$ cat src/rtl/ysyx_25070198_pkg.sv
// Shared types and widths for the NPC memory arbiter slice.
package ysyx_25070198_pkg;

  localparam int XLEN    = 32;
  localparam int MASK_W  = 4;
  localparam int GNT_IFU = 0;
  localparam int GNT_LSU = 1;

  typedef enum logic [1:0] {
    IDLE = 2'd0,
    REQ  = 2'd1,
    WAIT = 2'd2
  } state_t;

  typedef enum logic {
    OWN_IFU = 1'b0,
    OWN_LSU = 1'b1
  } owner_t;

endpackage

$ cat src/rtl/ysyx_25070198_prio_sel.sv
// Fixed-priority (LSU over IFU) selector with a starvation override for fetch.
module ysyx_25070198_prio_sel
  import ysyx_25070198_pkg::*;
#(
  parameter int STARVE_MAX = 4,
  parameter int CNT_W      = $clog2(STARVE_MAX + 1)
) (
  input  logic             ifu_valid,
  input  logic             lsu_valid,
  input  logic [CNT_W-1:0] starve_cnt,
  output logic [1:0]       grant,
  output logic [CNT_W-1:0] starve_next
);

  localparam logic [CNT_W-1:0] CNT_MAX = CNT_W'(STARVE_MAX);
  localparam logic [CNT_W-1:0] CNT_ONE = CNT_W'(1);

  logic force_ifu;

  assign force_ifu = ifu_valid && (starve_cnt == CNT_MAX);

  // grant decision and counter update; counter only advances while fetch is waiting
  always_comb begin
    grant       = 2'b00;
    starve_next = starve_cnt;
    if (lsu_valid && !force_ifu) begin
      grant[GNT_LSU] = 1'b1;
      if (ifu_valid) begin
        starve_next = (starve_cnt == CNT_MAX) ? starve_cnt : (starve_cnt + CNT_ONE);
      end else begin
        starve_next = '0;
      end
    end else if (ifu_valid) begin
      grant[GNT_IFU] = 1'b1;
      starve_next    = '0;
    end else begin
      starve_next = '0;
    end
  end

endmodule

$ cat src/rtl/ysyx_25070198_mem_arbiter.sv
// Shares the single memory port between IFU and LSU with one outstanding transaction.
module ysyx_25070198_mem_arbiter
  import ysyx_25070198_pkg::*;
#(
  parameter int STARVE_MAX = 4
) (
  input  logic              clk,
  input  logic              rst,
  input  logic              ifu_req_valid,
  output logic              ifu_req_ready,
  input  logic [XLEN-1:0]   ifu_addr,
  output logic              ifu_resp_valid,
  output logic [XLEN-1:0]   ifu_rdata,
  input  logic              lsu_req_valid,
  output logic              lsu_req_ready,
  input  logic [XLEN-1:0]   lsu_addr,
  input  logic              lsu_wen,
  input  logic [XLEN-1:0]   lsu_wdata,
  input  logic [MASK_W-1:0] lsu_wmask,
  output logic              lsu_resp_valid,
  output logic [XLEN-1:0]   lsu_rdata,
  output logic              mem_req_valid,
  input  logic              mem_req_ready,
  output logic [XLEN-1:0]   mem_addr,
  output logic              mem_wen,
  output logic [XLEN-1:0]   mem_wdata,
  output logic [MASK_W-1:0] mem_wmask,
  input  logic              mem_resp_valid,
  input  logic [XLEN-1:0]   mem_rdata,
  output logic              proto_err
);

  localparam int CNT_W = $clog2(STARVE_MAX + 1);

  state_t            state_r, state_next_s;
  owner_t            owner_r;
  logic [XLEN-1:0]   addr_r, wdata_r;
  logic              wen_r;
  logic [MASK_W-1:0] wmask_r;
  logic [CNT_W-1:0]  starve_cnt_r, starve_next_s;
  logic [1:0]        grant_s;
  logic              accept_ifu_s, accept_lsu_s;
  logic              proto_err_r;

  ysyx_25070198_prio_sel #(
    .STARVE_MAX (STARVE_MAX),
    .CNT_W      (CNT_W)
  ) u_prio_sel (
    .ifu_valid   (ifu_req_valid),
    .lsu_valid   (lsu_req_valid),
    .starve_cnt  (starve_cnt_r),
    .grant       (grant_s),
    .starve_next (starve_next_s)
  );

  // a grant only exists for a valid requester, so a grant in IDLE is a handshake
  assign accept_ifu_s = (state_r == IDLE) && grant_s[GNT_IFU];
  assign accept_lsu_s = (state_r == IDLE) && grant_s[GNT_LSU];

  // FSM state register
  always_ff @(posedge clk) begin
    if (rst) begin
      state_r <= IDLE;
    end else begin
      state_r <= state_next_s;
    end
  end

  // next-state and handshake outputs
  always_comb begin
    state_next_s   = state_r;
    ifu_req_ready  = 1'b0;
    lsu_req_ready  = 1'b0;
    mem_req_valid  = 1'b0;
    ifu_resp_valid = 1'b0;
    lsu_resp_valid = 1'b0;
    case (state_r)
      IDLE: begin
        ifu_req_ready = grant_s[GNT_IFU];
        lsu_req_ready = grant_s[GNT_LSU];
        if (grant_s != 2'b00) begin
          state_next_s = REQ;
        end else begin
          state_next_s = IDLE;
        end
      end
      REQ: begin
        mem_req_valid = 1'b1;
        if (mem_req_ready) begin
          state_next_s = WAIT;
        end else begin
          state_next_s = REQ;
        end
      end
      WAIT: begin
        if (mem_resp_valid) begin
          ifu_resp_valid = (owner_r == OWN_IFU);
          lsu_resp_valid = (owner_r == OWN_LSU);
          state_next_s   = IDLE;
        end else begin
          state_next_s = WAIT;
        end
      end
      default: begin
        state_next_s = IDLE;
      end
    endcase
  end

  // request latch; a fetch carries no write data or byte enables
  always_ff @(posedge clk) begin
    if (rst) begin
      owner_r <= OWN_IFU;
      addr_r  <= '0;
      wen_r   <= 1'b0;
      wdata_r <= '0;
      wmask_r <= '0;
    end else if (accept_lsu_s) begin
      owner_r <= OWN_LSU;
      addr_r  <= lsu_addr;
      wen_r   <= lsu_wen;
      wdata_r <= lsu_wdata;
      wmask_r <= lsu_wmask;
    end else if (accept_ifu_s) begin
      owner_r <= OWN_IFU;
      addr_r  <= ifu_addr;
      wen_r   <= 1'b0;
      wdata_r <= '0;
      wmask_r <= '0;
    end
  end

  // starvation counter only moves on IDLE cycles
  always_ff @(posedge clk) begin
    if (rst) begin
      starve_cnt_r <= '0;
    end else if (state_r == IDLE) begin
      starve_cnt_r <= starve_next_s;
    end
  end

  // sticky flag for responses arriving when nothing is outstanding
  always_ff @(posedge clk) begin
    if (rst) begin
      proto_err_r <= 1'b0;
    end else if (mem_resp_valid && (state_r != WAIT)) begin
      proto_err_r <= 1'b1;
    end
  end

  assign mem_addr  = addr_r;
  assign mem_wen   = wen_r;
  assign mem_wdata = wdata_r;
  assign mem_wmask = wmask_r;
  assign ifu_rdata = mem_rdata;
  assign lsu_rdata = mem_rdata;
  assign proto_err = proto_err_r;

endmodule

$ cat config.mk
export PLATFORM = ihp-sg13g2
export DESIGN_NAME = ysyx_25070198_mem_arbiter
export DESIGN_NICKNAME = d
export VERILOG_FILES = /design/src/rtl/ysyx_25070198_pkg.sv /design/src/rtl/ysyx_25070198_prio_sel.sv /design/src/rtl/ysyx_25070198_mem_arbiter.sv
export SDC_FILE = /design/constraint.sdc
export NUM_CORES = 1
export LEC_CHECK = 0
export BUFFER_PORTS_ARGS = -buffer_cell sg13g2_buf_4
export CAP_MARGIN = 40
export CELL_PAD_IN_SITES_DETAIL_PLACEMENT = 1
export CELL_PAD_IN_SITES_GLOBAL_PLACEMENT = 1
export CORE_UTILIZATION = 33
export DETAILED_ROUTE_END_ITERATION = 8
export HOLD_SLACK_MARGIN = 0.12
export PLACE_DENSITY_LB_ADDON = 0.1
export SLEW_MARGIN = 20
export SYNTH_ARGS = -nofsm -noshare
export SYNTH_HDL_FRONTEND = slang
export SYNTH_HIERARCHICAL = 1
export SYNTH_SLANG_ARGS = --single-unit
$ cat constraint.sdc
create_clock -name clk -period 1.39 [get_ports clk]
set_clock_uncertainty 0.05 [all_clocks]
set_input_delay 0.417 -clock clk [delete_from_list [all_inputs] [get_ports clk]]
set_output_delay 0.417 -clock clk [all_outputs]
set_load 0.01 [all_outputs]
=== Word-level counts from Yosys, hierarchy flattened ===
Index checks and enable logic that the tools add are counted.

* Register bits: 76
* Output and inout port bits: 139
* Word-level logic and storage cells: 51
* Input port bits: 139

* Mux-type cells: 26
* Reduce and logical (&&, ||, !) cells: 10
* Bitwise logic cells: 1
* Add/sub/neg operators: 1
* Eq/ne operators: 5

{| class="wikitable"
|+ Operators by type and width
! operator !! count
|-
| 2-to-1 mux 32 bit || 4
|-
| 2-to-1 mux 1 bit || 14
|-
| 2-to-1 mux 3 bit || 3
|-
| 2-to-1 mux 4 bit || 2
|-
| one-hot mux 2 bit (3 select lines) || 1
|-
| logical AND 1 bit || 5
|-
| 2-to-1 mux 2 bit || 2
|-
| nonzero test 2 bit || 2
|-
| adder 3 x 1 -> 3 bit (second input constant) || 1
|-
| == test 3 bit (second input constant) || 1
|-
| inequality test 3 bit (second input constant) || 1
|-
| == test 2 x 1 -> 1 bit (second input constant) || 1
|-
| == test 2 bit (second input constant) || 1
|-
| logical NOT 2 bit || 1
|-
| inequality test 2 bit (second input constant) || 1
|-
| AND reduction 2 bit || 1
|-
| logical NOT 1 bit || 1
|-
| inverter 1 bit || 1
|}

=== Logic depth before layout (Yosys ltp) ===
Gate-level depths: netlist of run 1.

* Depth after elaboration: 8
* Depth in mapped cells: 9
* Gate-level depth less buffers: 6

=== Cells and area by module ===
The synthesis of run 1 kept the hierarchy.

{| class="wikitable"
|+ By module, submodules not included
! module !! instances !! seq. area each (µm²) !! cells an instance !! area an instance (µm²)
|-
| ysyx_25070198_mem_arbiter || 1 || 3723.1 || 488 || 7415.4
|-
| ysyx_25070198_prio_sel || 1 || 0.0 || 15 || 141.5
|}

=== Worst setup path after synthesis of run 1 ===
Ideal clock, no wire load.

* Kind: input to output
* From: input lsu_req_valid
* To: output lsu_req_ready
* Buffers on the path: 3
* Required time: 0.923 ns
* Slack: -0.004 ns
* Stages: 7
* Data arrival time: 0.927 ns
* Cells stage by stage: inv_1 -> a21oi_1 -> buf_8 -> buf_8 -> buf_2 -> nand2_1 -> inv_1

* Longest elaborated chain between the ends: 3

{| class="wikitable"
|+ Ends and longest elaborated chain
! element !! line !! RTL
|-
| start, declared || ysyx_25070198_mem_arbiter.sv:14 || <nowiki>input logic lsu_req_valid,</nowiki>
|-
| logical AND 1 bit || ysyx_25070198_prio_sel.sv:26 || <nowiki>if (lsu_valid && !force_ifu) begin</nowiki>
|-
| 2-to-1 mux 1 bit || ysyx_25070198_prio_sel.sv:26 ||
|-
| named net grant_s[1] || ysyx_25070198_mem_arbiter.sv:41 || <nowiki>logic [1:0] grant_s;</nowiki>
|-
| 2-to-1 mux 1 bit || ysyx_25070198_mem_arbiter.sv:77 || <nowiki>case (state_r)</nowiki>
|-
| end, declared || ysyx_25070198_mem_arbiter.sv:15 || <nowiki>output logic lsu_req_ready,</nowiki>
|}

The timed path passes the listed nets, and every way through them passes these cells.

=== Worst setup path in the final report of run 1 ===
* From: register starve_cnt_r[1]
* To: output ifu_req_ready

* Longest elaborated chain between the ends: 6

{| class="wikitable"
|+ Ends and longest elaborated chain
! element !! line !! RTL
|-
| start, declared || ysyx_25070198_mem_arbiter.sv:40 || <nowiki>logic [CNT_W-1:0] starve_cnt_r, starve_next_s;</nowiki>
|-
| start signal, assigned || ysyx_25070198_mem_arbiter.sv:138 || <nowiki>starve_cnt_r <= starve_next_s;</nowiki>
|-
| == test 3 bit || ysyx_25070198_prio_sel.sv:20 || <nowiki>assign force_ifu = ifu_valid && (starve_cnt == CNT_MAX);</nowiki>
|-
| logical AND 1 bit || ysyx_25070198_prio_sel.sv:20 ||
|-
| logical NOT 1 bit || ysyx_25070198_prio_sel.sv:26 ||
|-
| logical AND 1 bit || ysyx_25070198_prio_sel.sv:26 ||
|-
| 2-to-1 mux 1 bit || ysyx_25070198_prio_sel.sv:26 ||
|-
| named net grant_s[0] || ysyx_25070198_mem_arbiter.sv:41 ||
|-
| 2-to-1 mux 1 bit || ysyx_25070198_mem_arbiter.sv:77 ||
|-
| end, declared || ysyx_25070198_mem_arbiter.sv:10 || <nowiki>output logic ifu_req_ready,</nowiki>
|}

The timed path passes the listed nets, and every way through them passes these cells.

==> summary.md, run 1 <==
| Metric | Value |
|---|---|
| Outcome | finished with violations |
| Violated checks | max-fanout violations, negative setup slack |
| Flop-to-flop setup slack | -0.03 ns |
| Worst Tran Pin Value | 0.180 ns |
| Synth Cell Area | 7560 um2 |
| Slew Limit Fails | 0 |
| Antenna violations before repair | 0 |
| # fillers | 1488 |
| Worst VDD drop | 0.0116 V |
| Rows | 39 |
| Setup violators final | 16 |
| Final period util | 105% |
| Final net count | 918 |
| Share of layout cells above drive strength 1 | 33.7% |
| Final wirelength | 21000 um |
| GPL Wtd Cong | 0.547 |
| Worst EP required | 0.92 ns |
| Post-synth top area cell | dfrbpq_1 |
| Hold_buf cts | 0 |
| Top cell type's share of synthesized area | 49.3% |
| Worst-path clk slew | 0.03 ns |
| Max_cap viols | 0 |
| Post-route ant nets | 0 |
| Final Total Pwr | 6.79 mW |
| Worst setup SP type | register |
| Hold path depth | 2 |
| Most frequent cells after synthesis | buf_1, dfrbpq_1, o21ai_1 |
| Die Footprint | 34700 um2 |
| Final core utilization | 54.7% |
| Seq cells post-synth | 76 |
| Place WS | -0.268 ns |
| WS Path Type | register to output port |
| Largest net degree at the start of global routing | 17 |
| Synth warn | 4 |
| Global-route wire length before repair | 31200 um |
| Final worst slack | -0.0698 ns |
| Critical path capture point type | output port |
| WP data arrival | 0.99 ns |
| Synth Area per Inst | 15.0 um2 |
| Total CTS buffers | 17 |
| Clk Latency, worst-skew pair | 0.29 ns |
| Fin. Hold Viols | 0 |
| Area Overhead vs Synth | 60.7% |
| Minimum clock period | 1.46 ns |
| Clk sinks | 76 |
| Core Region | 22200 um2 |
| Antenna Cells | 0 |
| Pleak | 664 nW |
| RSZ-0062 raised after global routing | yes |
| Most common cell in the netlist | buf_1 |
| Chip width | 186 um |
| TAP cells | 0 |
| Crit-path max FO | 2 |
| Vert. Die Dim | 186 um |
| Slew margin rel. | 92.8% |
| IO Port Bufs | 181 |
| DP HPWL | 17500 um |
| 1st-iter DRT viols | 153 |
| Max-fanout violation count | 1 |
| Fin Setup TNS | -0.279 ns |
| CTS tree | built |
| I/O pins | 278 |
| HP Class | primary input to register |
| DRC viols | 0 |
| Detailed Routing Iterations Pass 1 | 4 |
| Vias in the first global route | 4545 |
| Unique masters post-synth | 24 |
| Main synth FF type | dfrbpq_1 |
| Bufs on Longest Clock Path | 2 |
| Post-synthesis cell count | 503 |
| FF-to-FF path depth | 10 |
| Via-to-Cell Ratio | 5.12 |
| Wire per inst | 26.9 um |
| Initial cell density of the core | 34.0% |
| F_max | 0.685 GHz |
| Root buffer cell | buf_8 |
| Synth area leaders | dfrbpq_1, o21ai_1, buf_1 |
| Global Route Usage Sum | 7.99% |
| Htree depth | 4 |
| Routed vias | 3995 |
| Power per Cell Area | 559 nW/um2 |
| Gr ovfl total | 0 |
| Sequential area share after synthesis | 49.3% |
## power by group
part           switching [mW]  total (mW)  internal (mW)
registers              0.0698        3.26           3.19
clock network           0.714        2.44           1.73
logic                   0.465        1.09          0.625
total                    1.25        6.79           5.54
## logic make-up after synthesis
| kind of cell | count (synthesis) | share of synthesized area, % |
|---|---|---|
| AOI/OAI and AO/OA | 152 | 20.6 |
| buffers and inverters | 143 | 14.3 |
| and+or+nand+nor | 129 | 15.4 |
| DFF | 76 | 49.3 |
| xor gates and xnor gates | 2 | 0.384 |
| other | 1 | 0.0960 |
## flip-flops by register name, summed over array words and instances, names as in the netlist
register,count
mem_addr,32
mem_wdata,32
mem_wen,1
mem_wmask,4
owner_r,1
proto_err,1
starve_cnt_r,3
state_r,2
## worst max-delay path, cell delays in order (launching register included)
cell	delay, ns
dfrbpq_1	0.17
nand2b_2	0.11
o21ai_1	0.11
and2_2	0.14
inv_4	0.03
nor2_2	0.06
buf_8	0.08
## cells in the final DEF, fill, tap and decap left out, drive strengths merged
cell	n
nand3	37
inv	39
xnor2	2
a21oi	46
dfrbpq	76
nand2	11
nand3b	2
a22oi	1
and2	1
or2	31
a21o	2
tiehi	76
and3	1
nand2b	35
nor2	8
nor2b	3
o21ai	72
buf	307
a221oi	31
## timing repair
action                     CTS  global route
cloned                       0             0
setup buffers                6            15
resized for setup           12            53
setup endpoints to repair   19            71
pin swaps                    5            64
## layer usage
metal / GRT usage [%] / wire length [um]
Metal2: 20.1 / 11800
Metal3: 12.5 / 9000
Metal4: 0.116 / 187
Metal5: 0 / 0
## stage by stage
stage	instances	cell area [um2]	hold slack (ns)
floorplan	578	8110	0.246
global placement	738	10700	0.242
detailed placement	740	10700	0.246
CTS	767	11600	0.231
global route	781	12100	0.214
finish	781	12100	0.243
## cell type report
class	instances	area (um2)	share of cell area (%)
sequential	76	3730	30.7
inverter	35	196	1.61
clock buffer	17	749	6.17
tie	76	552	4.54
clock inverter	4	21.8	0.179
multi-input combinational	283	2780	22.9
timing repair buffer	290	4120	33.9
## path summary, 6_finish.rpt
check	endpoint	start
worst max-delay path	ifu_req_ready	starve_cnt_r[1]$_SDFFE_PP0P_
worst min-delay path	mem_addr[25]$_SDFFE_PP0P_	rst
worst max register to register	mem_addr[17]$_SDFFE_PP0P_	starve_cnt_r[1]$_SDFFE_PP0P_
worst min register to register	mem_addr[31]$_SDFFE_PP0P_	mem_addr[31]$_SDFFE_PP0P_
Note: power is estimated with default switching activity, not from simulation.
==> inputs of run 2 (changes only) <==
- CTS_CLUSTER_SIZE: not set -> 5
- PLACE_DENSITY: not set -> 0.89
- PLACE_DENSITY_LB_ADDON: 0.1 -> not set
==> run 2 against run 1 <==
Net effect: first-iteration DRC count fell by 1.3%; die area stayed put; fmax fell by 5.9%; critical endpoint unchanged; largest cell class unchanged; largest power group unchanged; the run still ends with max-fanout violations, negative setup slack unresolved.
==> summary.md, run 2 (synthesis gave the netlist of run 1 again) <==
| Metric | Value |
|---|---|
| # fillers | 1491 (was 1488) |
| Share of layout cells above drive strength 1 | 34.1% (was 33.7%) |
| Placed cells | 730 (was 740) |
| F_max | 0.645 GHz (was 0.685 GHz) |
| Chip width | 186 um (unchanged) |
| Final Non-Filler Cells | 766 (was 781) |
| IO Port Bufs | 181 (unchanged) |
| Final net count | 903 (was 918) |
| Commonest non-fill, non-tap cell in the layout | buf_4 (unchanged) |
| R2R Path Start | starve_cnt_r[1]$_SDFFE_PP0P_ (unchanged) |
| Pleak | 668 nW (was 664 nW) |
| Fin Setup TNS | -4.21 ns (was -0.279 ns) |
| Bufs on Longest Clock Path | 2 (unchanged) |
| RSZ-0062 raised after global routing | yes (unchanged) |
| Rows | 39 (unchanged) |
| Outcome | finished with violations (unchanged) |
| Global-route wire length before repair | 32500 um (was 31200 um) |
| Final wirelength | 22500 um (was 21000 um) |
| Final Total Pwr | 6.85 mW (was 6.79 mW) |
| Violated checks | max-fanout violations, negative setup slack (unchanged) |
| Root buffer cell | buf_8 (unchanged) |
| Core Region | 22200 um2 (unchanged) |
| Via-to-Cell Ratio | 5.39 (was 5.12) |
| Die Footprint | 34700 um2 (unchanged) |
| Htree depth | 4 (unchanged) |
| Post-route ant nets | 0 (unchanged) |
| Antenna Cells | 0 (unchanged) |
| Total CTS buffers | 17 (unchanged) |
| DRC viols | 0 (unchanged) |
| Crit-path max FO | 3 (was 2) |
| WS Path Type | register to output port (unchanged) |
| Hold WS | 0.246 ns (was 0.243 ns) |
| Hold endpoint | mem_wdata[11]$_SDFFE_PP0P_ (was mem_addr[25]$_SDFFE_PP0P_) |
| Setup violators final | 72 (was 16) |
| Gr ovfl total | 0 (unchanged) |
| Wire per inst | 29.4 um (was 26.9 um) |
| Max_cap viols | 0 (unchanged) |
| Clk sinks | 76 (unchanged) |
| Vert. Die Dim | 186 um (unchanged) |
| Commonest cells after routing, fill and taps aside | buf_4, tiehi, dfrbpq_1, o21ai_1, buf_1 (unchanged) |
| Worst Tran Pin Value | 0.195 ns (was 0.180 ns) |
| Hold Crit Start | lsu_wdata[11] (was rst) |
| Worst-path clk slew | 0.03 ns (about the same) |
| Vias in the first global route | 4473 (was 4545) |
| FF-to-FF path depth | 11 (was 10) |
| Minimum clock period | 1.55 ns (was 1.46 ns) |
| I/O pins | 278 (unchanged) |
| GPL Wtd Cong | 0.553 (was 0.547) |
| Max-fanout violation count | 1 (unchanged) |
| CTS tree | built (unchanged) |
| R2r endpoint | mem_addr[10]$_SDFFE_PP0P_ (was mem_addr[17]$_SDFFE_PP0P_) |
| Global Route Usage Sum | 8.39% (was 7.99%) |
| Slew margin rel. | 92.2% (was 92.8%) |
| Initial cell density of the core | 34.0% (unchanged) |
| Flop-to-flop setup slack | -0.15 ns (was -0.03 ns) |
| Area Overhead vs Synth | 59.7% (was 60.7%) |
| Antenna violations before repair | 0 (unchanged) |
| TAP cells | 0 (unchanged) |
| Worst VDD drop | 0.00972 V (was 0.0116 V) |
| Power per Cell Area | 568 nW/um2 (was 559 nW/um2) |
| Worst EP required | 0.92 ns (about the same) |
| Final worst slack | -0.161 ns (was -0.0698 ns) |
| 1st-iter DRT viols | 151 (was 153) |
| Critical path capture point type | output port (unchanged) |
| WP data arrival | 1.08 ns (was 0.99 ns) |
| Hold path depth | 3 (was 2) |
| HP Class | primary input to register (unchanged) |
| Fin. Hold Viols | 0 (unchanged) |
| Detailed Routing Iterations Pass 1 | 4 (unchanged) |
| Largest net degree at the start of global routing | 17 (unchanged) |
| Clk Latency, worst-skew pair | 0.30 ns (was 0.29 ns) |
| Slew Limit Fails | 0 (unchanged) |
| Final period util | 112% (was 105%) |
| Worst setup SP type | register (unchanged) |
| Routed vias | 4126 (was 3995) |
| DP HPWL | 18200 um (was 17500 um) |
[run 2: changes by cell type in the layout (fill, tap and decap cells not counted)]
cell and delta:
buf_1 -11, buf_16 +3, buf_2 +2, buf_4 -6, buf_8 -3, inv_1 -1, inv_2 +1, nor2_1 -1
nor2_2 +1
[run 2: timing repair]
item                                    4_1_cts  5_1_grt
pin swaps                                     6       71
endpoints found under the setup margin       12       73
gates resized for setup                      14       55
cloned                                        0        0
hold buffers                                  0        0
setup buffers                                10        9
[run 2: layout make-up]
type	count	area, um2	area share, %
inverter	35	198	1.64
tie	76	552	4.57
multi-input combinational	283	2780	23.0
sequential	76	3730	30.9
clock inverter	4	21.8	0.180
clock buffer	17	749	6.21
timing repair buffer	275	4040	33.5
[run 2: metrics by stage]
stage	util (%)	setup WS, ns	area [um2]
2_1_floorplan	-	0.00532	8110
3_3_place_gp	47.7	-0.0604	10600
3_5_place_dp	47.7	-0.217	10600
4_1_cts	51.9	-0.0911	11500
5_1_grt	54.3	-0.217	12100
6_report	54.3	-0.161	12100
[run 2: report_power, final]
part           switching, mW  internal (mW)
combinational          0.485          0.629
clock                  0.744           1.73
sequential            0.0740           3.19
total                   1.30           5.54
[run 2: worst max-delay path, cell delays in order, from the launching register on]
cell      delay (ns)
dfrbpq_1        0.17
nand2b_2        0.12
o21ai_1         0.11
and2_2          0.15
inv_4           0.03
nor2_2          0.09
buf_8           0.11
[run 2: worst max path at each step]
stage,slack [ns],depth (start not counted),startpoint,endpoint
5_1_grt,-0.22,6,starve_cnt_r[1]$_SDFFE_PP0P_,ifu_req_ready
3_3_place_gp,-0.06,9,lsu_req_valid,mem_addr[10]$_SDFFE_PP0P_
4_1_cts,-0.09,6,starve_cnt_r[1]$_SDFFE_PP0P_,ifu_req_ready
3_5_place_dp,-0.22,9,lsu_req_valid,mem_addr[10]$_SDFFE_PP0P_
6_report,-0.16,6,starve_cnt_r[1]$_SDFFE_PP0P_,ifu_req_ready
2_1_floorplan,0.005,5,lsu_req_valid,ifu_req_ready
[run 2: per-layer routing]
| metal | global-route usage [%] | share of wire, % | wire length (um) |
|---|---|---|---|
| Metal2 | 21.4 | 54 | 12100 |
| Metal3 | 12.6 | 43 | 9640 |
| Metal4 | 0.517 | 2.9 | 657 |
| Metal5 | 0 | 0.21 | 48 |
==> inputs of run 3 (changes only) <==
- CELL_PAD_IN_SITES_GLOBAL_PLACEMENT: 1 -> 2
- CORE_UTILIZATION: 33 -> 26
==> run 3 against run 2 <==
Net effect: the run still ends with max-fanout violations, negative setup slack unresolved; final cell count unchanged; non-clock buffer count unchanged; clock power about the same; wire length down 4.3%; largest power group unchanged; utilization down 13 points; setup slack better by 0.065 ns; final area down 2.8%.
==> summary.md, run 3 (synthesis gave the netlist of run 1 again) <==
| Metric | Value |
|---|---|
| Outcome | finished with violations (unchanged) |
| Violated checks | max-fanout violations, negative setup slack (unchanged) |
| Placed Area | 10600 um2 (about the same) |
| Final Non-Filler Cells | 766 (unchanged) |
| DRC viols | 0 (unchanged) |
| Commonest cells after routing, fill and taps aside | buf_4, tiehi, dfrbpq_1, o21ai_1, buf_1 (unchanged) |
| Htree depth | 4 (unchanged) |
| Hold Crit Start | rst (was lsu_wdata[11]) |
| Total CTS buffers | 17 (unchanged) |
| Worst EP required | 0.92 ns (about the same) |
| Metal2 Wirelength | 11600 um (was 12100 um) |
| Max_cap viols | 0 (unchanged) |
| Hold endpoint | proto_err$_SDFFE_PP0P_ (was mem_wdata[11]$_SDFFE_PP0P_) |
| GPL Wtd Cong | 0.538 (was 0.553) |
| Final net count | 903 (unchanged) |
| Final period util | 107% (was 112%) |
| Post-route ant nets | 0 (unchanged) |
| Critical-path cell list | nand2b_2 > buf_1 > nor2_2 > a21oi_2 > buf_2 > nand2_2 > inv_2 > buf_8 (was nand2b_2 > o21ai_1 > and2_2 > inv_4 > nor2_2 > buf_8) |
| Core Region | 28300 um2 (was 22200 um2) |
| Via-to-Cell Ratio | 5.31 (was 5.39) |
| Rows | 44 (was 39) |
| CP max-delay cell | dfrbpq_2 (was dfrbpq_1) |
| Crit-path max FO | 3 (unchanged) |
| Place WS | -0.146 ns (was -0.217 ns) |
| F_max | 0.673 GHz (was 0.645 GHz) |
| Worst VDD drop | 0.00874 V (was 0.00972 V) |
| Wire per inst | 28.1 um (was 29.4 um) |
| Worst setup SP type | register (unchanged) |
| Metal4 wire len | 136 um (was 657 um) |
| Vert. Die Dim | 205 um (was 186 um) |
| Clk sinks | 76 (unchanged) |
| FF-to-FF path depth | 13 (was 11) |
| Max-fanout violation count | 1 (unchanged) |
| Antenna violations before repair | 0 (unchanged) |
| Critical path capture point type | output port (unchanged) |
| Share of layout cells above drive strength 1 | 33.7% (was 34.1%) |
| Slew margin rel. | 91.0% (was 92.2%) |
| Fin. Hold Viols | 0 (unchanged) |
| Pint | 5.47 mW (was 5.54 mW) |
| Hold_buf cts | 0 (unchanged) |
| Comb pwr share | 15.0% (was 16.3%) |
| Vias in the first global route | 4565 (was 4473) |
| Antenna Cells | 0 (unchanged) |
| R2r endpoint | mem_wdata[7]$_SDFFE_PP0P_ (was mem_addr[10]$_SDFFE_PP0P_) |
| Worst Tran Pin Value | 0.225 ns (was 0.195 ns) |
| Die Footprint | 42200 um2 (was 34700 um2) |
| Hold WS | 0.229 ns (was 0.246 ns) |
| Bufs on Longest Clock Path | 2 (unchanged) |
| Detailed Routing Iterations Pass 1 | 4 (unchanged) |
| Net Switching | 1.26 mW (was 1.30 mW) |
| Global-route wire length before repair | 32200 um (was 32500 um) |
| DP HPWL | 18100 um (was 18200 um) |
| Initial cell density of the core | 26.7% (was 34.0%) |
| Chip width | 205 um (was 186 um) |
| Commonest non-fill, non-tap cell in the layout | buf_4 (unchanged) |
| Largest net degree at the start of global routing | 17 (unchanged) |
| Flop-to-flop setup slack | -0.03 ns (was -0.15 ns) |
| Seq pwr share | 48.4% (was 47.6%) |
| Metal3 Routed Length | 9760 um (was 9640 um) |
| Final wirelength | 21500 um (was 22500 um) |
| TAP cells | 0 (unchanged) |
| WP data arrival | 1.02 ns (was 1.08 ns) |
| CTS tree | built (unchanged) |
| WS Path Type | register to output port (unchanged) |
| IO Port Bufs | 181 (unchanged) |
| Gr ovfl total | 0 (unchanged) |
| Top delay family on crit path | buffers and inverters (was simple AND/OR/NAND/NOR gates) |
| Routed vias | 4066 (was 4126) |
| Area Overhead vs Synth | 55.3% (was 59.7%) |
| RSZ-0062 raised after global routing | yes (unchanged) |
| Worst stage delay on the critical path | 0.18 ns (was 0.17 ns) |
| I/O pins | 278 (unchanged) |
| Final Instance Area | 11700 um2 (was 12100 um2) |
| Clk Latency, worst-skew pair | 0.29 ns (was 0.30 ns) |
| Root buffer cell | buf_8 (unchanged) |
| Sw Share | 18.7% (was 19.0%) |
| R2R Path Start | starve_cnt_r[1]$_SDFFE_PP0P_ (unchanged) |
| Global Route Usage Sum | 6.85% (was 8.39%) |
| Placed cells | 732 (was 730) |
| HP Class | primary input to register (unchanged) |
| Final core utilization | 41.5% (was 54.3%) |
| Clock network power share | 36.6% (was 36.1%) |
| Setup violators final | 19 (was 72) |
| Worst path bufs/invs | 4 (was 2) |
| Final worst slack | -0.0961 ns (was -0.161 ns) |
| Pleak | 1070 nW (was 668 nW) |
| Minimum clock period | 1.49 ns (was 1.55 ns) |
| First element of the critical path | starve_cnt_r[1]$_SDFFE_PP0P_ (unchanged) |
| Slew Limit Fails | 0 (unchanged) |
| Worst-path clk slew | 0.03 ns (about the same) |
| 1st-iter DRT viols | 132 (was 151) |
| Hold path depth | 2 (was 3) |
| Power per Cell Area | 573 nW/um2 (was 568 nW/um2) |
==> run 3: final cells by class <==
cell class              instances  area, um2
multi-input cells             283       2770
fillers                      1969      16500
clock buffers                  17        749
tie cells                      76        552
flip-flops and latches         76       3730
clock inverters                 4       21.8
inverters                      35        194
repair buffers                275       3720
==> run 3: worst max-delay path by stage <==
stage / to / slack [ns] / cells after the start
3_3_place_gp: mem_wdata[18]$_SDFFE_PP0P_ / -0.11 / 9
5_1_grt: lsu_req_ready / -0.18 / 8
3_5_place_dp: mem_wdata[10]$_SDFFE_PP0P_ / -0.15 / 9
2_1_floorplan: ifu_req_ready / 0.005 / 5
4_1_cts: ifu_req_ready / -0.11 / 6
6_report: lsu_req_ready / -0.1 / 8
==> run 3: metrics by stage <==
stage                     total power, mW  setup TNS, ns
final                                6.73         -0.429
after global routing                 6.99          -6.32
after CTS                            6.76         -0.229
after detailed placement             4.24          -4.77
after global placement               4.22          -3.97
after floorplan                      3.73              0
==> run 3: worst register-to-register path, stage by stage (launching register included) <==
cell and delay, ns:
dfrbpq_2 0.18, nand2b_2 0.11, buf_1 0.08, nor2_2 0.05
a21oi_2 0.06, buf_2 0.09, buf_1 0.08, buf_8 0.08
nor2_2 0.08, buf_8 0.10, buf_2 0.09, buf_8 0.08
o21ai_1 0.06, a21oi_1 0.09
==> run 3: timing repair <==
item                       CTS  global route
setup buffers                7             7
cloned                       0             0
setup endpoints to repair    4            71
pin swaps                    2            46
gates resized for setup     23            31
==> run 3: power by group through the flow <==
stage	sequential [mW]	clock, mW	combinational (mW)
2_1_floorplan	3.29	0	0.433
3_5_place_dp	3.28	0	0.959
5_1_grt	3.27	2.61	1.11
4_1_cts	3.26	2.52	0.981
3_3_place_gp	3.28	0	0.940
6_report	3.26	2.46	1.01
==> run 3: metal layers <==
layer | GRT usage [%] | part of all wire [%] | vias to the layer above
Metal5 | 0 | 0.0046 | -
Metal4 | 0.137 | 0.63 | 2
Metal3 | 11.2 | 45 | 33
Metal2 | 16.6 | 54 | 1873
Metal1 | - | - | 2158
